[config.mk]
export PLATFORM = asap7
export DESIGN_NAME = chip8_mem_arbiter
export DESIGN_NICKNAME = d
export VERILOG_FILES = /design/src/rtl/chip8_pkg.sv /design/src/rtl/chip8_req_picker.sv /design/src/rtl/chip8_mem_arbiter.sv
export SDC_FILE = /design/constraint.sdc
export NUM_CORES = 1
export LEC_CHECK = 0
export BUFFER_PORTS_ARGS = -buffer_cell BUFx2_ASAP7_75t_R
export CORE_MARGIN = 2
export CORE_UTILIZATION = 40
export CORNER = BC
export CTS_CLUSTER_SIZE = 24
export DETAILED_ROUTE_END_ITERATION = 12
export GPL_TIMING_DRIVEN = 1
export PLACE_DENSITY = 0.7
export SYNTH_ARGS = -nofsm -noshare
export SYNTH_HDL_FRONTEND = slang
export SYNTH_SLANG_ARGS = --single-unit
[constraint.sdc]
# times in ps, capacitances in fF
create_clock -name clk -period 190 [get_ports clk]
set_input_delay 38 -clock clk [delete_from_list [all_inputs] [get_ports clk]]
set_output_delay 38 -clock clk [all_outputs]
set_load 0.5 [all_outputs]
[src/rtl/chip8_pkg.sv]
// Shared types and constants for the CHIP-8 RAM arbiter.
// The font/interpreter area below PROTECT_TOP is read-only to the execute unit.
package chip8_pkg;

    localparam int ADDR_W = 12;
    localparam logic [ADDR_W-1:0] PROTECT_TOP = 12'h200;

    typedef enum logic [2:0] {
        IDLE = 3'd0,
        ACC  = 3'd1,
        CAP  = 3'd2,
        ACC2 = 3'd3,
        CAP2 = 3'd4,
        ACK  = 3'd5
    } arb_state_t;

    typedef enum logic [1:0] {
        REQ_NONE  = 2'd0,
        REQ_EXEC  = 2'd1,
        REQ_DRAW  = 2'd2,
        REQ_FETCH = 2'd3
    } req_id_t;

endpackage

[src/rtl/chip8_req_picker.sv]
// Fixed-priority request encoder: exec beats draw, draw beats fetch.
module chip8_req_picker
    import chip8_pkg::*;
(
    input  logic    exec_req,
    input  logic    draw_req,
    input  logic    fetch_req,
    output req_id_t winner
);

    // Priority chain, highest first.
    always_comb begin
        if (exec_req) begin
            winner = REQ_EXEC;
        end else if (draw_req) begin
            winner = REQ_DRAW;
        end else if (fetch_req) begin
            winner = REQ_FETCH;
        end else begin
            winner = REQ_NONE;
        end
    end

endmodule

[src/rtl/chip8_mem_arbiter.sv]
// Serializes fetch/exec/draw accesses onto the single-port CHIP-8 RAM and
// assembles big-endian instructions from two consecutive byte reads.
module chip8_mem_arbiter
    import chip8_pkg::*;
#(
    parameter int                ADDR_W      = chip8_pkg::ADDR_W,
    parameter logic [ADDR_W-1:0] PROTECT_TOP = chip8_pkg::PROTECT_TOP
) (
    input  logic              clk,
    input  logic              rst,
    input  logic              fetch_req,
    input  logic [ADDR_W-1:0] fetch_addr,
    output logic              fetch_ack,
    output logic [15:0]       fetch_instr,
    input  logic              exec_req,
    input  logic              exec_we,
    input  logic [ADDR_W-1:0] exec_addr,
    input  logic [7:0]        exec_wdata,
    output logic              exec_ack,
    output logic [7:0]        exec_rdata,
    output logic              exec_err,
    input  logic              draw_req,
    input  logic [ADDR_W-1:0] draw_addr,
    output logic              draw_ack,
    output logic [7:0]        draw_rdata,
    output logic              mem_en,
    output logic              mem_we,
    output logic [ADDR_W-1:0] mem_addr,
    output logic [7:0]        mem_wdata,
    input  logic [7:0]        mem_rdata,
    output logic              busy
);

    arb_state_t        state_q, state_d;
    req_id_t           id_q, id_d, pick_s;
    logic [ADDR_W-1:0] addr_q, addr_d;
    logic              we_q, we_d;
    logic [7:0]        wdata_q, wdata_d;
    logic [15:0]       data_q, data_d;
    logic              err_q, err_d;
    logic              refuse_s;
    logic              ack_s;

    chip8_req_picker u_picker (
        .exec_req  (exec_req),
        .draw_req  (draw_req),
        .fetch_req (fetch_req),
        .winner    (pick_s)
    );

    assign refuse_s = (id_q == REQ_EXEC) && we_q && (addr_q < PROTECT_TOP);

    // State and latched-request registers.
    always_ff @(posedge clk) begin
        if (rst) begin
            state_q <= IDLE;
            id_q    <= REQ_NONE;
            addr_q  <= {ADDR_W{1'b0}};
            we_q    <= 1'b0;
            wdata_q <= 8'h00;
            data_q  <= 16'h0000;
            err_q   <= 1'b0;
        end else begin
            state_q <= state_d;
            id_q    <= id_d;
            addr_q  <= addr_d;
            we_q    <= we_d;
            wdata_q <= wdata_d;
            data_q  <= data_d;
            err_q   <= err_d;
        end
    end

    // Next-state and datapath update.
    always_comb begin
        state_d = state_q;
        id_d    = id_q;
        addr_d  = addr_q;
        we_d    = we_q;
        wdata_d = wdata_q;
        data_d  = data_q;
        err_d   = err_q;
        case (state_q)
            IDLE: begin
                if (pick_s != REQ_NONE) begin
                    state_d = ACC;
                    id_d    = pick_s;
                    err_d   = 1'b0;
                    case (pick_s)
                        REQ_EXEC: begin
                            addr_d  = exec_addr;
                            we_d    = exec_we;
                            wdata_d = exec_wdata;
                        end
                        REQ_DRAW: begin
                            addr_d  = draw_addr;
                            we_d    = 1'b0;
                            wdata_d = 8'h00;
                        end
                        default: begin
                            addr_d  = fetch_addr;
                            we_d    = 1'b0;
                            wdata_d = 8'h00;
                        end
                    endcase
                end else begin
                    state_d = IDLE;
                end
            end
            ACC: begin
                if (we_q) begin
                    err_d   = refuse_s;
                    state_d = ACK;
                end else begin
                    state_d = CAP;
                end
            end
            CAP: begin
                if (id_q == REQ_FETCH) begin
                    data_d[15:8] = mem_rdata;
                    state_d      = ACC2;
                end else begin
                    data_d[7:0] = mem_rdata;
                    state_d     = ACK;
                end
            end
            ACC2: state_d = CAP2;
            CAP2: begin
                data_d[7:0] = mem_rdata;
                state_d     = ACK;
            end
            ACK:     state_d = IDLE;
            default: state_d = IDLE;
        endcase
    end

    // Outputs depend only on registered state; rst masks strobes so an
    // in-flight write or ack dies in the reset cycle itself.
    always_comb begin
        ack_s       = (state_q == ACK) && !rst;
        fetch_ack   = ack_s && (id_q == REQ_FETCH);
        exec_ack    = ack_s && (id_q == REQ_EXEC);
        draw_ack    = ack_s && (id_q == REQ_DRAW);
        exec_err    = ack_s && (id_q == REQ_EXEC) && err_q;
        fetch_instr = data_q;
        exec_rdata  = data_q[7:0];
        draw_rdata  = data_q[7:0];
        mem_en      = !rst && (((state_q == ACC) && !refuse_s) || (state_q == ACC2));
        mem_we      = !rst && (state_q == ACC) && we_q && !refuse_s;
        mem_wdata   = wdata_q;
        busy        = (state_q != IDLE);
        if (state_q == ACC2) begin
            mem_addr = addr_q + {{(ADDR_W-1){1'b0}}, 1'b1};
        end else begin
            mem_addr = addr_q;
        end
    end

endmodule

[asap7_excerpts/config.mk]
# From asap7/config.mk (excerpt)
# A value set with ?= is a default, which the design's own settings replace.
export DONT_USE_CELLS          = *x1p*_ASAP7* *xp*_ASAP7*
export DONT_USE_CELLS          += SDF* ICG*
export IO_PLACER_H             ?= M4
export IO_PLACER_V             ?= M5
export MIN_ROUTING_LAYER       ?= M2
export MIN_CLK_ROUTING_LAYER   ?= M4
export MAX_ROUTING_LAYER       ?= M7
[asap7_excerpts/tech.lef]
# From asap7/lef/asap7_tech_1x_201209.lef (excerpt)
LAYER M1
  TYPE ROUTING ;
  DIRECTION VERTICAL ;
  PITCH 0.036 ;
  WIDTH 0.018 ;
END M1
LAYER M2
  TYPE ROUTING ;
  DIRECTION HORIZONTAL ;
  WIDTH 0.018 ;
  PITCH 0.045 0.036 ;
END M2
LAYER M3
  TYPE ROUTING ;
  DIRECTION VERTICAL ;
  PITCH 0.036 ;
  WIDTH 0.018 ;
END M3
LAYER M4
  TYPE ROUTING ;
  DIRECTION HORIZONTAL ;
  PITCH 0.048 ;
  WIDTH 0.024 ;
END M4
LAYER M5
  TYPE ROUTING ;
  DIRECTION VERTICAL ;
  PITCH 0.048 ;
  WIDTH 0.024 ;
END M5
LAYER M6
  TYPE ROUTING ;
  DIRECTION HORIZONTAL ;
  PITCH 0.064 ;
  WIDTH 0.032 ;
END M6
LAYER M7
  TYPE ROUTING ;
  DIRECTION VERTICAL ;
  PITCH 0.064 ;
  WIDTH 0.032 ;
  TYPE ROUTING ;
  DIRECTION VERTICAL ;
END M7
# From asap7/lef/asap7sc7p5t_28_R_1x_220121a.lef (excerpt)
SITE asap7sc7p5t
  CLASS CORE ;
  SIZE 0.054 BY 0.270 ;
END asap7sc7p5t
[asap7_excerpts/setRC.tcl]
# From asap7/setRC.tcl (excerpt)
# Resistance in kohm and capacitance in fF, per um of wire. Final timing uses extracted values instead.
set_layer_rc -layer M2 -resistance 4.62311E-02 -capacitance 1.84542E-01
set_layer_rc -layer M3 -resistance 3.63251E-02 -capacitance 1.53955E-01
set_layer_rc -layer M4 -resistance 2.03083E-02 -capacitance 1.89434E-01
set_layer_rc -layer M5 -resistance 1.93005E-02 -capacitance 1.71593E-01
set_layer_rc -layer M6 -resistance 1.18619E-02 -capacitance 1.76146E-01
set_layer_rc -layer M7 -resistance 1.25311E-02 -capacitance 1.47030E-01
set_wire_rc -signal -resistance 3.23151E-02 -capacitance 1.73323E-01
set_wire_rc -clock -resistance 5.13971E-02 -capacitance 1.44549E-01
[asap7_excerpts/cells.lib]
/* Parts of the Liberty data used for synthesis and timing (excerpt, values as in the source). It
   holds, for a selection of cell families, the type with the most total area after synthesis of the
   first run. It also covers part of the worst setup path after layout of the first run. Delay
   tables are given for some arcs of that path, cut to the rows and columns near its slews and
   loads. Units and nominal conditions, the same in each file, are given once. Everything else is
   left out. */
/* asap7/lib/NLDM/asap7sc7p5t_INVBUF_RVT_FF_nldm_220122.lib.gz */
library (asap7sc7p5t_INVBUF_RVT_FF_nldm_211120) {
  delay_model : table_lookup;
  capacitive_load_unit (1,ff);
  leakage_power_unit : "1pW";
  time_unit : "1ps";
  voltage_unit : "1V";
  nom_temperature : 0;
  nom_voltage : 0.77;
  operating_conditions (PVT_0P77V_0C) {
    process : 1;
    temperature : 0;
    voltage : 0.77;
  }
  lu_table_template (delay_template_7x7_x1) {
    variable_1 : input_net_transition;
    variable_2 : total_output_net_capacitance;
  }
  cell (BUFx3_ASAP7_75t_R) {
    area : 0.08748;
    pin (Y) {
      direction : output;
      function : "A";
      timing () {
        related_pin : "A";
        timing_sense : positive_unate;
        timing_type : combinational;
        cell_rise (delay_template_7x7_x1) {
          index_1 ("5, 10");
          index_2 ("1.44, 2.88");
          values ( \
            "11.5991, 13.2707", \
            "13.1278, 14.7776" \
          );
        }
      }
    }
    pin (A) {
      direction : input;
      capacitance : 0.693513;
    }
  }
  cell (INVx1_ASAP7_75t_R) {
    area : 0.04374;
    leakage_power () {
      value : 32.6162;
    }
    pin (Y) {
      direction : output;
      function : "!A";
    }
    pin (A) {
      direction : input;
      capacitance : 0.683716;
    }
  }
}
/* asap7/lib/NLDM/asap7sc7p5t_OA_RVT_FF_nldm_211120.lib.gz */
library (asap7sc7p5t_OA_RVT_FF_nldm_211120) {
  cell (OA211x2_ASAP7_75t_R) {
    area : 0.11664;
    leakage_power () {
      value : 109.87;
    }
    pin (Y) {
      direction : output;
      function : "(A1 * B * C) + (A2 * B * C)";
    }
    pin (A1) {
      direction : input;
      capacitance : 0.541166;
    }
    pin (A2) {
      direction : input;
      capacitance : 0.570419;
    }
    pin (B) {
      direction : input;
      capacitance : 0.437017;
    }
    pin (C) {
      direction : input;
      capacitance : 0.447261;
    }
  }
}
/* asap7/lib/NLDM/asap7sc7p5t_SIMPLE_RVT_FF_nldm_211120.lib.gz */
library (asap7sc7p5t_SIMPLE_RVT_FF_nldm_250407) {
  lu_table_template (delay_template_7x7) {
    variable_1 : input_net_transition;
    variable_2 : total_output_net_capacitance;
  }
  cell (OR4x1_ASAP7_75t_R) {
    area : 0.10206;
    pin (Y) {
      direction : output;
      function : "(A) + (B) + (C) + (D)";
      timing () {
        related_pin : "D";
        timing_sense : positive_unate;
        timing_type : combinational;
        cell_fall (delay_template_7x7) {
          index_1 ("10, 20, 40");
          index_2 ("0.72, 1.44, 2.88");
          values ( \
            "26.2724, 29.148, 33.85", \
            "27.7786, 30.6621, 35.3639", \
            "30.1552, 33.0999, 37.8695" \
          );
        }
      }
    }
    pin (A) {
      direction : input;
      capacitance : 0.65693;
    }
    pin (B) {
      direction : input;
      capacitance : 0.613645;
    }
    pin (C) {
      direction : input;
      capacitance : 0.612334;
    }
    pin (D) {
      direction : input;
      capacitance : 0.630443;
    }
  }
  cell (OR4x2_ASAP7_75t_R) {
    area : 0.11664;
    pin (Y) {
      direction : output;
      function : "(A) + (B) + (C) + (D)";
      timing () {
        related_pin : "A";
        timing_sense : positive_unate;
        timing_type : combinational;
        cell_fall (delay_template_7x7) {
          index_1 ("5, 10");
          index_2 ("2.88, 5.76");
          values ( \
            "31.1941, 36.4404", \
            "32.2239, 37.4677" \
          );
        }
      }
      timing () {
        related_pin : "C";
        timing_sense : positive_unate;
        timing_type : combinational;
        cell_fall (delay_template_7x7) {
          index_1 ("20, 40");
          index_2 ("1.44, 2.88, 5.76");
          values ( \
            "33.772, 37.0467, 42.2917", \
            "37.1491, 40.4303, 45.6838" \
          );
        }
      }
    }
    pin (A) {
      direction : input;
      capacitance : 0.656953;
    }
    pin (B) {
      direction : input;
      capacitance : 0.61397;
    }
    pin (C) {
      direction : input;
      capacitance : 0.611683;
    }
    pin (D) {
      direction : input;
      capacitance : 0.629715;
    }
  }
  cell (XOR2x2_ASAP7_75t_R) {
    area : 0.16038;
    pin (Y) {
      direction : output;
      function : "(A * !B) + (!A * B)";
      timing () {
        related_pin : "A";
        timing_sense : non_unate;
        timing_type : combinational;
        cell_rise (delay_template_7x7) {
          index_1 ("10, 20");
          index_2 ("1.44, 2.88");
          values ( \
            "24.9618, 27.5928", \
            "27.5547, 30.1879" \
          );
        }
      }
    }
    pin (A) {
      direction : input;
      capacitance : 0.995826;
    }
    pin (B) {
      direction : input;
      capacitance : 1.08174;
    }
  }
}
/* asap7/lib/NLDM/asap7sc7p5t_SEQ_RVT_FF_nldm_220123.lib */
library (asap7sc7p5t_SEQ_RVT_FF_nldm_220123) {
  lu_table_template (delay_template_7x7) {
    variable_1 : input_net_transition;
    variable_2 : total_output_net_capacitance;
  }
  cell (DFFHQNx1_ASAP7_75t_R) {
    area : 0.2916;
    leakage_power () {
      value : 150.698;
    }
    pin (QN) {
      direction : output;
      function : "IQN";
      timing () {
        related_pin : "CLK";
        timing_sense : non_unate;
        timing_type : rising_edge;
        cell_fall (delay_template_7x7) {
          index_1 ("20, 40, 80");
          index_2 ("1.44, 2.88, 5.76");
          values ( \
            "40.0331, 45.8049, 54.6668", \
            "43.9543, 49.7248, 58.5865", \
            "49.1282, 54.8955, 63.7651" \
          );
        }
      }
    }
    pin (CLK) {
      direction : input;
      capacitance : 0.52201;
    }
    pin (D) {
      direction : input;
      capacitance : 0.62135;
    }
    ff (IQN,IQNN) {
      clocked_on : "CLK";
      next_state : "!D";
    }
  }
}
# Yosys cells after proc, flatten, opt, wreduce, memory -nomap -nowiden
# Index checks and enable logic that the tools add are counted.
[classes] n_reduce_logical=24 n_lt_le_gt_ge=1 add_sub_neg=1 eq_ne=13 n_mux=16
[op_table] cell="12-bit case mux with 2 select lines" n=1
[op_table] cell="8-bit 2-to-1 mux" n=2
[op_table] cell="8-bit case mux with 2 select lines" n=1
[op_table] cell="3-bit case mux with 5 select lines" n=1
[op_table] cell="12-bit by 1-bit adder with 12-bit output (second input constant)" n=1
[op_table] cell="1-bit logical AND" n=12
[op_table] cell="12-bit by 10-bit < comparator with 1-bit output (second input constant)" n=1
[op_table] cell="12-bit 2-to-1 mux" n=1
[op_table] cell="2-bit equality test (second input constant)" n=3
[op_table] cell="3-bit by 2-bit equality test with 1-bit output (second input constant)" n=2
[op_table] cell="3-bit equality test (second input constant)" n=2
[op_table] cell="2-bit 2-to-1 mux" n=3
[op_table] cell="3-bit 2-to-1 mux" n=2
[op_table] cell="2-bit != test (second input constant)" n=3
[op_table] cell="2-bit AND reduction" n=3
[op_table] cell="2-bit nonzero test" n=3
[op_table] cell="2-bit by 1-bit equality test with 1-bit output (second input constant)" n=2
[op_table] cell="1-bit 2-to-1 mux" n=4
[op_table] cell="3-bit by 1-bit equality test with 1-bit output (second input constant)" n=1
[op_table] cell="3-bit zero test" n=1
[op_table] cell="3-bit AND reduction" n=1
[op_table] cell="3-bit nonzero test" n=1
[op_table] cell="1-bit zero test" n=2
[op_table] cell="1-bit case mux with 2 select lines" n=1
[op_table] cell="1-bit logical OR" n=1
[word_totals] ff_bits=43 word_cells=63 in_bits=58 output_inout_bits=59

# Logic depth before layout (Yosys ltp)
# Gate-level depths: netlist of the first run.
[logic_depth] word_depth=7 ltp_mapped=6 depth_no_buf=4

# Cells and area by module
# A second synthesis of the first run with hierarchy kept.
[hier_totals] hier_cells=314 area_unflattened_um2=37.952
[modules_own_cells] module="chip8_mem_arbiter" seq_area_each_um2=12.539 n_inst=1 area_per_inst_um2=37.660 cells_each=310
[modules_own_cells] module="chip8_req_picker" seq_area_each_um2=0.000 n_inst=1 area_per_inst_um2=0.292 cells_each=4

# Worst setup path before layout of the first run
# No wires, ideal clock.
[synth_timing] path_type="reg2out" startpoint="register state_q[0]" endpoint="output port mem_addr[9]" n_path_buf=2 setup_slack_ps=-27.3 t_required_ps=152.0 t_arrival_ps=179.3 path_stages_with_launch=7 path_cell_list="DFFHQNx1 -> BUFx6f -> OR4x1 -> OR4x1 -> BUFx6f -> OR5x1 -> XOR2x2"
[synth_via] elab_chain_len=2
[synth_lines] item="start: declaration" line_no="chip8_mem_arbiter.sv:34" text="arb_state_t state_q, state_d;"
[synth_lines] item="start signal: assignment" line_no="chip8_mem_arbiter.sv:64" text="state_q <= state_d;"
[synth_lines] item="3-bit by 2-bit equality test with 1-bit output" line_no="chip8_mem_arbiter.sv:152" text="if (state_q == ACC2) begin"
[synth_lines] item="12-bit 2-to-1 mux" line_no="chip8_mem_arbiter.sv:152"
[synth_lines] item="end: declaration" line_no="chip8_mem_arbiter.sv:28" text="output logic [ADDR_W-1:0] mem_addr,"
# No other way between the ends.

# Worst setup path after layout of the first run
[layout_timing] startpoint="register addr_q[2]" endpoint="output port mem_addr[8]"
[layout_via] elab_chain_len=2
[layout_lines] item="start: declaration" line_no="chip8_mem_arbiter.sv:36" text="logic [ADDR_W-1:0] addr_q, addr_d;"
[layout_lines] item="start signal: assignment" line_no="chip8_mem_arbiter.sv:58" text="addr_q <= {ADDR_W{1'b0}};"
[layout_lines] item="start signal: assignment" line_no="chip8_mem_arbiter.sv:66" text="addr_q <= addr_d;"
[layout_lines] item="12-bit by 1-bit adder with 12-bit output" line_no="chip8_mem_arbiter.sv:153" text="mem_addr = addr_q + {{(ADDR_W-1){1'b0}}, 1'b1};"
[layout_lines] item="12-bit 2-to-1 mux" line_no="chip8_mem_arbiter.sv:152"
# No other way between the ends.

# The excerpt's cells in the synthesized netlist of the first run
[synth_cell_usage] cell="DFFHQNx1" n=43 area_um2=12.539
[synth_cell_usage] cell="OA211x2" n=32 area_um2=3.732
[synth_cell_usage] cell="INVx1" n=63 area_um2=2.756
[synth_cell_usage] cell="XOR2x2" n=9 area_um2=1.443
[synth_cell_usage] cell="OR4x1" n=7 area_um2=0.714
[synth_cell_usage] cell="BUFx3" n=3 area_um2=0.262
[synth_cell_usage] cell="OR4x2" n=2 area_um2=0.233
[synth_cell_usage] cell="other types (19)" n=169 area_um2=16.665
[synth_cell_usage] cell="all cells" n=328 area_um2=38.345

# Cell delays on the worst setup path of the routed design of the first run
# Loads are pin plus wire capacitance. Wire resistance can move a delay away from a plain table lookup.
[layout_path_start] path_type="reg2out" launch_clock_arrival_ps=40.6
[layout_path_arcs] cell="DFFHQNx1" pins="CLK to QN" edges="rise to fall" input_wire_delay_ps=0.0 in_slew_ps=30.0 output_load_fF=1.68 cell_delay_ps=42.9
[layout_path_arcs] cell="OR4x1" pins="D to Y" edges="fall to fall" input_wire_delay_ps=0.2 in_slew_ps=18.9 output_load_fF=0.76 cell_delay_ps=27.8
[layout_path_arcs] cell="OR4x2" pins="A to Y" edges="fall to fall" input_wire_delay_ps=0.1 in_slew_ps=10.0 output_load_fF=4.73 cell_delay_ps=35.2
[layout_path_arcs] cell="OR4x2" pins="C to Y" edges="fall to fall" input_wire_delay_ps=0.8 in_slew_ps=22.2 output_load_fF=1.06 cell_delay_ps=33.3
[layout_path_arcs] cell="XOR2x2" pins="A to Y" edges="fall to rise" input_wire_delay_ps=0.1 in_slew_ps=11.1 output_load_fF=0.72 cell_delay_ps=23.9
[layout_path_arcs] cell="BUFx3" pins="A to Y" edges="rise to rise" input_wire_delay_ps=0.1 in_slew_ps=6.8 output_load_fF=0.76 cell_delay_ps=11.3
[layout_capture] t_arrival_ps=216.2 t_required_ps=152.0 setup_slack_ps=-64.2

==> results.md, run 1 <==
* Crit path kind: reg2out
* Worst-path maximum fanout at 6
* Die area at roughly 190 µm²
* Cell Chain, Critical Path: OR4x1 > OR4x2 > OR4x2 > XOR2x2 > BUFx3
* CTS tree: done
* Initial core utilization at 0.417
* Total net switching power at 0.649 mW
* Final worst path period need at 254 ps
* Die width at 13.8 µm
* Hold Fails Final Rpt at 0
* Crit path from: addr_q[2]$_SDFFE_PP0P_
* Synth cell types at 26
* Share of cells above drive strength 1 at 0.572
* Final Setup Violations at 50
* Worst R2R Setup Slack at -13 ps
* Int Pwr at 1.20 mW
* Iteration-0 DRC Markers at 65
* Clock Sink Count at 43
* Worst-case reg-to-reg path depth at 9
* Die Y at 13.8 µm
* Global route total overflow at 0
* Sw frac at 0.350
* Drt first pass iters at 4
* VDD IR max at between 0.008 and 0.009 V
* Reg-to-reg startpoint: state_q[1]$_SDFF_PP0_
* Period utilization at 1.34
* Share of the synthesized area in the top cell type at 0.327
* Core Box Area at 91.9 µm²
* PwrDens at 35,500 nW/µm²
* FP Rows at 35
* Status: finished, violations left
* Skew-Pair Late Insertion Delay at 41 ps
* Vias per Instance at slightly below 6
* Critical Path RT at 152 ps
* H-Tree Depth at 2
* RR Endpoint: addr_q[7]$_SDFFE_PP0P_
* Most used cell, CP: OR4x2
* Slew Viols, Final at 0
* Final WL at a little under 1 mm
* Synth-to-Final Area Change at 36.1%
* Fin Setup TNS at -1073 ps
* Global-route wire length before repair at roughly 1.5 mm
* Min-delay worst type: in2reg
* Synthesized area at 38.3 µm²
* Ys flop type: DFFHQNx1
* CTS buffer count at 5
* Post-synth top cells: 63 x INVx1, 43 x DFFHQNx1, 32 x BUFx2, 32 x OA211x2, 26 x NAND2x1
* Cell taking the most area after synthesis: DFFHQNx1
* Failing checks: setup timing
* Max Cap Viol at 0
* Number of synthesis warnings at 1
* Gpl congestion at ~0.56
* Crit path to: mem_addr[8]
* Count leader, synth: INVx1
* Total GRT Usage at 0.0594
* PortBufs at 116
* Worst setup EP type: primary output
* Via count at 3,163
* Combinational power share at 0.598
* Antenna diodes at 0
* Crit start category: register
* Syn_nets at around 390
* Detailed Place HPWL at 792 µm
* Slowest Stage Delay on Critical Path at around 43 ps
* Seq/Total Area, Yosys at 0.327
* Worst Skew at 4.04 ps
* Final WS setup at -64.2 ps
* Slew HR at 0.825
* RSZ-0062 raised after global routing: yes
* Leakage at 35.5 nW
* Ys async rst share at 0
* Clk buf depth at 2
* FMAX at 3.93 GHz
* Vias in the first global route at 2,921
* Drt drc at 0
* Largest net degree at the start of global routing at 26
* Clock power frac at 0.087
* Clock-pin transition on the worst setup and hold timing paths at between 30 and 40 ps
* Slew at the pin closest to its max-slew limit at 56.1 ps
* Arrival @ worst endpoint at 216 ps
* WL per Instance at 1.83 µm
* CP max stage cell: DFFHQNx1
* Synth Area per Inst at 0.117 µm²
* Register share of total power at 0.315
* Synthesized flop and latch total at 43
* Synth top area cells: DFFHQNx1 33%, OA211x2 9.7%, INVx1 7.2%, BUFx2 6.1%, NAND2x1 5.9%
* Post-Syn Instances at 328
* ANT nets after route at 0
* IO Pins at 117
* CTS root buf: BUFx2
* Final core utilization at 0.568
* NumNets Final at 520
## cell families after synthesis
logic type             count (synthesis)  synth area share
AND/OR/NAND/NOR                       91             0.218
AO/OA/AOI/OAI                         84             0.266
buffers and inverters                100             0.147
XOR/XNOR                              10            0.0422
flip-flops                            43             0.327
## what timing repair did
| action | in CTS | in global routing |
|---|---|---|
| resized for setup | 36 | 12 |
| setup buffers | 7 | 11 |
| gates cloned | 0 | 2 |
| hold buffers | 0 | 0 |
| pin swaps | 35 | 17 |
| setup endpoints to repair | 19 | 40 |
## registers in the layout, summed over array words and instances (netlist names)
register / cells
addr_q: 12
we_q: 1
err_q: 1
id_q: 2
fetch_instr: 16
state_q: 3
mem_wdata: 8
## power groups by stage
stage	clock, mW	sequential [mW]	combinational (mW)
floorplan	0	0.600	0.627
global placement	0	0.597	0.897
detailed placement	0	0.598	0.905
CTS	0.165	0.583	1.01
global route	0.175	0.589	1.16
finish	0.162	0.583	1.11
## area by class of cell
cell class	count	area (µm²)
clock buffers	6	0.437
well taps	70	2.04
multi-input cells	185	20.5
fillers	497	39.7
flip-flops and latches	43	12.6
clock inverters	2	0.146
inverters	63	2.90
repair buffers	164	13.6
## stage by stage
| stage | hold slack (ps) | worst slack [ps] | instance area (µm²) | power (mW) | cells |
|---|---|---|---|---|---|
| after floorplan | 40.5 | -15.9 | 38.4 | 1.23 | 328 |
| after global placement | 41.3 | -16.8 | 48.7 | 1.49 | 507 |
| after detailed placement | 41.7 | -20.6 | 48.7 | 1.50 | 507 |
| after CTS | 17.0 | -65.7 | 50.7 | 1.76 | 521 |
| after global routing | 16.5 | -71.4 | 52.2 | 1.93 | 533 |
| final | 17.7 | -64.2 | 52.2 | 1.85 | 533 |
## worst min-delay path by stage
stage          slack (ps)               start                     end  cells after the start
4_1_cts                17        exec_addr[5]  addr_q[5]$_SDFFE_PP0P_                      4
2_1_floorplan          40  err_q$_SDFFE_PP0P_      err_q$_SDFFE_PP0P_                      2
5_1_grt                16        exec_addr[9]  addr_q[9]$_SDFFE_PP0P_                      4
6_report               18        exec_addr[5]  addr_q[5]$_SDFFE_PP0P_                      4
3_5_place_dp           42  err_q$_SDFFE_PP0P_      err_q$_SDFFE_PP0P_                      2
3_3_place_gp           41  err_q$_SDFFE_PP0P_      err_q$_SDFFE_PP0P_                      2
## worst max-delay path, delay by kind of cell (launching register included)
kind | cells | cell delay (ps)
XOR/XNOR | 1 | 24
buffers and inverters | 1 | 11
flip-flops | 1 | 43
AND/OR/NAND/NOR | 3 | 96
## layout by cell type (no fill, tap or decap), drive strengths merged
master	Yosys	routed
AO211	8	8
AND4	3	3
BUF	37	170
XNOR2	1	1
OR5	5	5
AO221	1	1
AOI21	2	2
XOR2	9	9
DFFHQN	43	43
OAI21	15	15
AND3	5	5
OR2	11	11
AO21	14	14
NAND2	26	26
OA211	32	32
OR4	9	9
OR3	18	18
NOR2	10	10
OA21	12	12
AND2	4	4
INV	63	65
## routing by layer
metal	share of wire	routed length, µm	GRT usage
M6	0	0	0
M3	0.44	434	0.109
M7	0	0	0
M5	0.079	77	0.0319
M2	0.37	360	0.120
M4	0.11	103	0.0320
Power figures use the tool's default switching activity.
==> run 2: changes to the inputs <==
--- a/config.mk
+++ b/config.mk
@@ -9,6 +9,7 @@
 export CORE_MARGIN = 2
 export CORE_UTILIZATION = 40
 export CORNER = BC
+export CTS_CLUSTER_DIAMETER = 10
 export CTS_CLUSTER_SIZE = 24
 export DETAILED_ROUTE_END_ITERATION = 12
 export GPL_TIMING_DRIVEN = 1
==> constraint.sdc (replaced) <==
# times in ps, capacitances in fF
create_clock -name clk -period 190 [get_ports clk]
set_input_delay 47.5 -clock clk [delete_from_list [all_inputs] [get_ports clk]]
set_output_delay 47.5 -clock clk [all_outputs]
set_load 0.5 [all_outputs]
==> run 2 against run 1 <==
The run still ends with setup timing unresolved. Register-to-register slack improved by 12 ps. Via count shrank 2.5%. Flip-flop and latch count stayed put. Final cell count shrank 1.9%. Clock power grew 42%. Critical path depth did not move. Final area is 2.5% lower. Non-clock buffer count down 10. First-iteration DRC count down 42%. Largest cell class unchanged. Largest power group unchanged.
==> results.md, run 2 (same netlist as run 1, synthesis figures left out) <==
* Final worst path period need at 264 ps (was 254 ps)
* Commonest cells after routing, fill and taps aside: 106 x BUFx2, 60 x INVx1, 51 x BUFx3 (was 103 x BUFx2, 57 x INVx1, 55 x BUFx3)
* Iteration-0 DRC Markers at 38 (was 65)
* Crit path from: addr_q[4]$_SDFFE_PP0P_ (was addr_q[2]$_SDFFE_PP0P_)
* Drt drc at 0 (unchanged)
* Slew HR at 0.833 (was 0.825)
* WL M2 at 349 µm (was 360 µm)
* RR Endpoint: addr_q[3]$_SDFFE_PP0P_ (was addr_q[7]$_SDFFE_PP0P_)
* Min-delay worst type: in2reg (unchanged)
* Wire length on M3 at 395 µm (was 434 µm)
* Die area at 190 µm² (unchanged)
* Worst R2R Setup Slack at -1 ps (was -13 ps)
* Antenna diodes at 0 (unchanged)
* NumNets Final at 510 (was 520)
* Tot Pwr at 1.78 mW (was 1.85 mW)
* Total GRT Usage at 0.0569 (was 0.0594)
* Final WS setup at -74.2 ps (was -64.2 ps)
* Slew Viols, Final at 0 (unchanged)
* Failing checks: setup timing (unchanged)
* Commonest non-fill, non-tap cell in the layout: BUFx2 (unchanged)
* Cell family with most CP delay: simple AND/OR/NAND/NOR gates (unchanged)
* PwrDens at 35,000 nW/µm² (was 35,500 nW/µm²)
* Reg-to-reg startpoint: state_q[1]$_SDFF_PP0_ (unchanged)
* Slew at the pin closest to its max-slew limit at 53.6 ps (was 56.1 ps)
* Clock-pin transition on the worst setup and hold timing paths at 31 ps (was 30 ps)
* Worst setup EP type: primary output (unchanged)
* Vias per Instance at 5.90 (was 5.93)
* Slowest Stage Delay on Critical Path at 42 ps (was 43 ps)
* PortBufs at 116 (unchanged)
* Status: finished, violations left (unchanged)
* Clock Sink Count at 43 (unchanged)
* Worst Skew at 4.05 ps (was 4.04 ps)
* Share of cells above drive strength 1 at 0.552 (was 0.572)
* Critical Path RT at 143 ps (was 152 ps)
* Global route total overflow at 0 (unchanged)
* CTS tree: done (unchanged)
* CTS buffer count at 5 (unchanged)
* CTS root buf: BUFx2 (unchanged)
* Cell Chain, Critical Path: OR4x1 > OR4x2 > OR5x1 > XOR2x2 > BUFx3 (was OR4x1 > OR4x2 > OR4x2 > XOR2x2 > BUFx3)
* Levels on crit path at 5 (unchanged)
* IO Pins at 117 (unchanged)
* Crit start category: register (unchanged)
* Worst-case reg-to-reg path depth at 7 (was 9)
* Max Cap Viol at 0 (unchanged)
* Skew-Pair Late Insertion Delay at 41 ps (about the same)
* WL per Instance at 1.76 µm (was 1.83 µm)
* Final Setup Violations at 28 (was 50)
* Initial core utilization at 0.417 (unchanged)
* Arrival @ worst endpoint at 217 ps (was 216 ps)
* Leakage at 33.7 nW (was 35.5 nW)
* Gpl congestion at 0.571 (was 0.560)
* Synth-to-Final Area Change at 32.7% (was 36.1%)
* Drt first pass iters at 4 (unchanged)
* Period utilization at 1.39 (was 1.34)
* FMAX at 3.79 GHz (was 3.93 GHz)
* Crit path to: mem_addr[9] (was mem_addr[8])
* Largest net degree at the start of global routing at 26 (unchanged)
* FP Rows at 35 (unchanged)
* Cts-stage hold buffer count at 0 (unchanged)
* Final WL at 921 µm (was 976 µm)
* Vias in the first global route at 2,851 (was 2,921)
* Worst-path maximum fanout at 6 (unchanged)
* Crit path kind: reg2out (unchanged)
* CP max stage cell: DFFHQNx1 (unchanged)
* Max reg flops at 16 (unchanged)
* Detailed Place HPWL at 792 µm (about the same)
* WP buf/inv at 1 (unchanged)
* Hold Fails Final Rpt at 0 (unchanged)
* Final core utilization at 0.554 (was 0.568)
* Fin Setup TNS at -990 ps (was -1073 ps)
* Die Y at 13.8 µm (unchanged)
* Global-route wire length before repair at 1.43 mm (was 1.50 mm)
* Via count at 3,085 (was 3,163)
* Core Box Area at 91.9 µm² (unchanged)
* ANT nets after route at 0 (unchanged)
* Clk buf depth at 2 (unchanged)
* M4 wire length at 101 µm (was 103 µm)
* VDD IR max at 0.00921 V (was 0.00810 V)
* Die width at 13.8 µm (unchanged)
* RSZ-0062 raised after global routing: yes (unchanged)
* H-Tree Depth at 2 (unchanged)
==> run 2: final cells by class <==
| cell class | count | area, µm² |
|---|---|---|
| Fill cell | 512 | 41.0 |
| Multi-Input combinational cell | 185 | 20.4 |
| Sequential cell | 43 | 12.5 |
| Timing Repair Buffer | 154 | 12.1 |
| Inverter | 63 | 2.84 |
| Tap cell | 70 | 2.04 |
| Clock buffer | 6 | 0.802 |
| Clock inverter | 2 | 0.146 |
==> run 2: routing by layer <==
layer / global-route usage / vias to the layer above / share of wire
M7: 0 / - / 0
M6: 0 / 0 / 0
M5: 0.0317 / 0 / 0.081
M4: 0.0328 / 71 / 0.11
M3: 0.103 / 183 / 0.43
M2: 0.113 / 1514 / 0.38
M1: - / 1317 / -
==> run 2: worst reg2reg max path, stage delays in order, from the launching register on <==
cell,delay [ps]
DFFHQNx1,45
BUFx3,24
AND3x4,27
BUFx3,15
OA21x2,18
BUFx3,23
OR3x1,26
OAI21x1,7
==> run 2: what timing repair did <==
item | 4_1_cts | 5_1_grt
setup buffers | 5 | 1
gates resized for setup | 25 | 1
gates cloned | 0 | 0
hold endpoints to repair | 0 | 0
pin swaps | 13 | 1
setup endpoints to repair | 19 | 40
==> run 2: report_power, final <==
part	internal, mW	leakage (nW)	switching, mW
combinational	0.537	26.0	0.435
clock	0.112	0.772	0.118
sequential	0.516	7.01	0.0641
total	1.16	33.7	0.617
==> run 2: worst min-delay path by stage <==
stage | depth (start not counted) | endpoint | start
2_1_floorplan | 2 | err_q$_SDFFE_PP0P_ | err_q$_SDFFE_PP0P_
3_3_place_gp | 2 | addr_q[11]$_SDFFE_PP0P_ | addr_q[11]$_SDFFE_PP0P_
3_5_place_dp | 2 | addr_q[11]$_SDFFE_PP0P_ | addr_q[11]$_SDFFE_PP0P_
4_1_cts | 4 | addr_q[11]$_SDFFE_PP0P_ | exec_addr[11]
5_1_grt | 4 | addr_q[9]$_SDFFE_PP0P_ | exec_addr[9]
6_report | 4 | addr_q[11]$_SDFFE_PP0P_ | exec_addr[11]
==> run 2: metrics by stage <==
step / hold WS [ps] / cell area [µm²] / cells / setup WS [ps]
finish: 26.5 / 50.9 / 523 / -74.2
CTS: 25.8 / 50.8 / 522 / -76.1
detailed placement: 43.6 / 48.8 / 509 / -29.7
global placement: 42.9 / 48.8 / 509 / -26.8
floorplan: 40.5 / 38.4 / 328 / -25.4
global route: 25.3 / 50.9 / 523 / -79.2
==> run 3: changes to the inputs <==
--- a/config.mk
+++ b/config.mk
@@ -6,14 +6,16 @@
 export NUM_CORES = 1
 export LEC_CHECK = 0
 export BUFFER_PORTS_ARGS = -buffer_cell BUFx2_ASAP7_75t_R
+export CELL_PAD_IN_SITES_DETAIL_PLACEMENT = 0
+export CELL_PAD_IN_SITES_GLOBAL_PLACEMENT = 1
 export CORE_MARGIN = 2
-export CORE_UTILIZATION = 40
+export CORE_UTILIZATION = 34
 export CORNER = BC
 export CTS_CLUSTER_DIAMETER = 10
 export CTS_CLUSTER_SIZE = 24
 export DETAILED_ROUTE_END_ITERATION = 12
 export GPL_TIMING_DRIVEN = 1
-export PLACE_DENSITY = 0.7
+export PLACE_DENSITY_LB_ADDON = 0.1
 export SYNTH_ARGS = -nofsm -noshare
 export SYNTH_HDL_FRONTEND = slang
 export SYNTH_SLANG_ARGS = --single-unit
==> run 3 against run 2 <==
Largest cell class unchanged. Register-to-register slack worse by 16 ps. The flow still finishes with violations (setup timing). First-iteration DRC count up 21%. Clock power fell by 22%. Global-route usage fell by 0.19 points. Final cell count grew 3.8%. Die area is 12% higher.
==> results.md, run 3 (same netlist as run 1, synthesis figures left out) <==
* Gpl congestion at 0.536 (was 0.571)
* Combinational power share at 0.595 (was 0.545)
* Hold Fails Final Rpt at 0 (unchanged)
* Final worst path period need at 265 ps (was 264 ps)
* Vias in the first global route at 3,034 (was 2,851)
* Int Pwr at 1.23 mW (was 1.16 mW)
* Finished Cell Area at 52.9 µm² (was 50.9 µm²)
* Failing checks: setup timing (unchanged)
* WL M2 at 368 µm (was 349 µm)
* Drt drc at 0 (unchanged)
* Clock power frac at 0.095 (was 0.129)
* Share of cells above drive strength 1 at 0.574 (was 0.552)
* Total GRT Usage at 0.0550 (was 0.0569)
* Crit start category: register (unchanged)
* Critical Path RT at 143 ps (about the same)
* Core Box Area at 108 µm² (was 91.9 µm²)
* Worst R2R Setup Slack at -17 ps (was -1 ps)
* Largest net degree at the start of global routing at 26 (unchanged)
* Max Cap Viol at 0 (unchanged)
* CTS tree: done (unchanged)
* NumNets Final at 524 (was 510)
* Global-route wire length before repair at 1.54 mm (was 1.43 mm)
* Clock Sink Count at 43 (unchanged)
* FMAX at 3.78 GHz (was 3.79 GHz)
* Antenna diodes at 0 (unchanged)
* Initial core utilization at 0.355 (was 0.417)
* Slew Viols, Final at 0 (unchanged)
* Cell family with most CP delay: simple AND/OR/NAND/NOR gates (unchanged)
* Commonest cells after routing, fill and taps aside: 103 x BUFx2, 60 x INVx1, 57 x BUFx3 (was 106 x BUFx2, 60 x INVx1, 51 x BUFx3)
* Placed cell area at 49.4 µm² (was 48.8 µm²)
* M4 wire length at 120 µm (was 101 µm)
* Total net switching power at 0.655 mW (was 0.617 mW)
* Synth-to-Final Area Change at 37.9% (was 32.7%)
* Slowest Stage Delay on Critical Path at 42 ps (about the same)
* Max reg flops at 16 (unchanged)
* Period utilization at 1.39 (about the same)
* Final WS setup at -74.6 ps (was -74.2 ps)
* Wire length on M3 at 472 µm (was 395 µm)
* Commonest non-fill, non-tap cell in the layout: BUFx2 (unchanged)
* FP Rows at 38 (was 35)
* RSZ-0062 raised after global routing: yes (unchanged)
* Die area at 214 µm² (was 190 µm²)
* Worst Skew at 4.18 ps (was 4.05 ps)
* Final Setup Violations at 50 (was 28)
* Min-delay worst type: in2reg (unchanged)
* Vias per Instance at 5.79 (was 5.90)
* WP buf/inv at 1 (unchanged)
* Detailed Place HPWL at 811 µm (was 792 µm)
* Crit path kind: reg2out (unchanged)
* Cell Chain, Critical Path: OR4x1 > OR4x2 > OR5x1 > XOR2x2 > BUFx3 (unchanged)
* Worst setup EP type: primary output (unchanged)
* VDD IR max at 0.00975 V (was 0.00921 V)
* PwrDens at 35,600 nW/µm² (was 35,000 nW/µm²)
* PortBufs at 116 (unchanged)
* Slew HR at 0.826 (was 0.833)
* WL per Instance at 1.89 µm (was 1.76 µm)
* Global route total overflow at 0 (unchanged)
* IO Pins at 117 (unchanged)
* Worst-path maximum fanout at 6 (unchanged)
* Clock-pin transition on the worst setup and hold timing paths at 29 ps (was 31 ps)
* Final WL at 1.03 mm (was 921 µm)
* CTS buffer count at 5 (unchanged)
* Via count at 3,143 (was 3,085)
* CP max stage cell: DFFHQNx1 (unchanged)
* Status: finished, violations left (unchanged)
* Iteration-0 DRC Markers at 46 (was 38)
* H-Tree Depth at 2 (unchanged)
* Sw frac at 0.348 (was 0.346)
* Die Y at 14.6 µm (was 13.8 µm)
* Leakage at 35.9 nW (was 33.7 nW)
* Arrival @ worst endpoint at 217 ps (about the same)
* Tot Pwr at 1.88 mW (was 1.78 mW)
* Register share of total power at 0.309 (was 0.326)
* Clk buf depth at 2 (unchanged)
* Setup WS pre-CTS at -29.6 ps (was -29.7 ps)
* CTS root buf: BUFx2 (unchanged)
* Drt first pass iters at 3 (was 4)
* Cts-stage hold buffer count at 0 (unchanged)
* Die width at 14.6 µm (was 13.8 µm)
* Skew-Pair Late Insertion Delay at 41 ps (about the same)
* Slew at the pin closest to its max-slew limit at 55.8 ps (was 53.6 ps)
* ANT nets after route at 0 (unchanged)
==> run 3: repair_timing <==
| item | in CTS | in global routing |
|---|---|---|
| setup buffers | 6 | 7 |
| hold endpoints to repair | 0 | 0 |
| cloned | 0 | 5 |
| pin swaps | 17 | 29 |
| endpoints found under the setup margin | 19 | 50 |
| gates resized for setup | 31 | 22 |
==> run 3: worst paths after layout <==
path / endpoint / cells past startpoint / startpoint
worst max-delay path: mem_addr[9] / 5 / addr_q[2]$_SDFFE_PP0P_
worst min-delay path: addr_q[11]$_SDFFE_PP0P_ / 4 / exec_addr[11]
worst max register to register: err_q$_SDFFE_PP0P_ / 9 / state_q[0]$_SDFF_PP0_
worst min register to register: err_q$_SDFFE_PP0P_ / 2 / err_q$_SDFFE_PP0P_
==> run 3: final cells by class <==
| cell class | instances | area, µm² |
|---|---|---|
| repair buffers | 166 | 13.8 |
| repair inverters | 1 | 0.0437 |
| clock buffers | 8 | 0.671 |
| inverters | 63 | 2.87 |
| flip-flops and latches | 43 | 12.6 |
| multi-input cells | 186 | 20.7 |
| fillers | 619 | 55.2 |
| well taps | 76 | 2.22 |
==> run 3: worst reg2reg max path: cells and delay by family (launching register included) <==
family | cells | stage delay [ps]
buffers and inverters | 5 | 77
and+or+nand+nor | 3 | 58
DFF | 1 | 42
AOI/OAI and AO/OA | 1 | 22
==> run 3: metrics by stage <==
stage	setup TNS, ps	hold slack (ps)	utilization	std cells
after floorplan	-148	40.5	-	328
after global placement	-171	43.1	0.457	519
after detailed placement	-186	43.7	0.457	519
after CTS	-990	26.2	0.475	533
after global routing	-1543	25.4	0.489	543
final	-1248	26.9	0.489	543
==> run 3: routing by layer <==
layer | GRT usage | vias up | part of all wire
M1 | - | 1347 | -
M2 | 0.109 | 1556 | 0.36
M3 | 0.106 | 183 | 0.46
M4 | 0.0313 | 57 | 0.12
M5 | 0.0232 | 0 | 0.061
M6 | 0 | 0 | 0
M7 | 0 | - | 0
==> run 3: power by group through the flow <==
stage,logic [mW],clock network (mW),registers (mW)
3_3_place_gp,0.922,0,0.595
6_report,1.12,0.180,0.581
4_1_cts,1.01,0.184,0.582
2_1_floorplan,0.627,0,0.600
3_5_place_dp,0.922,0,0.597
5_1_grt,1.18,0.193,0.588
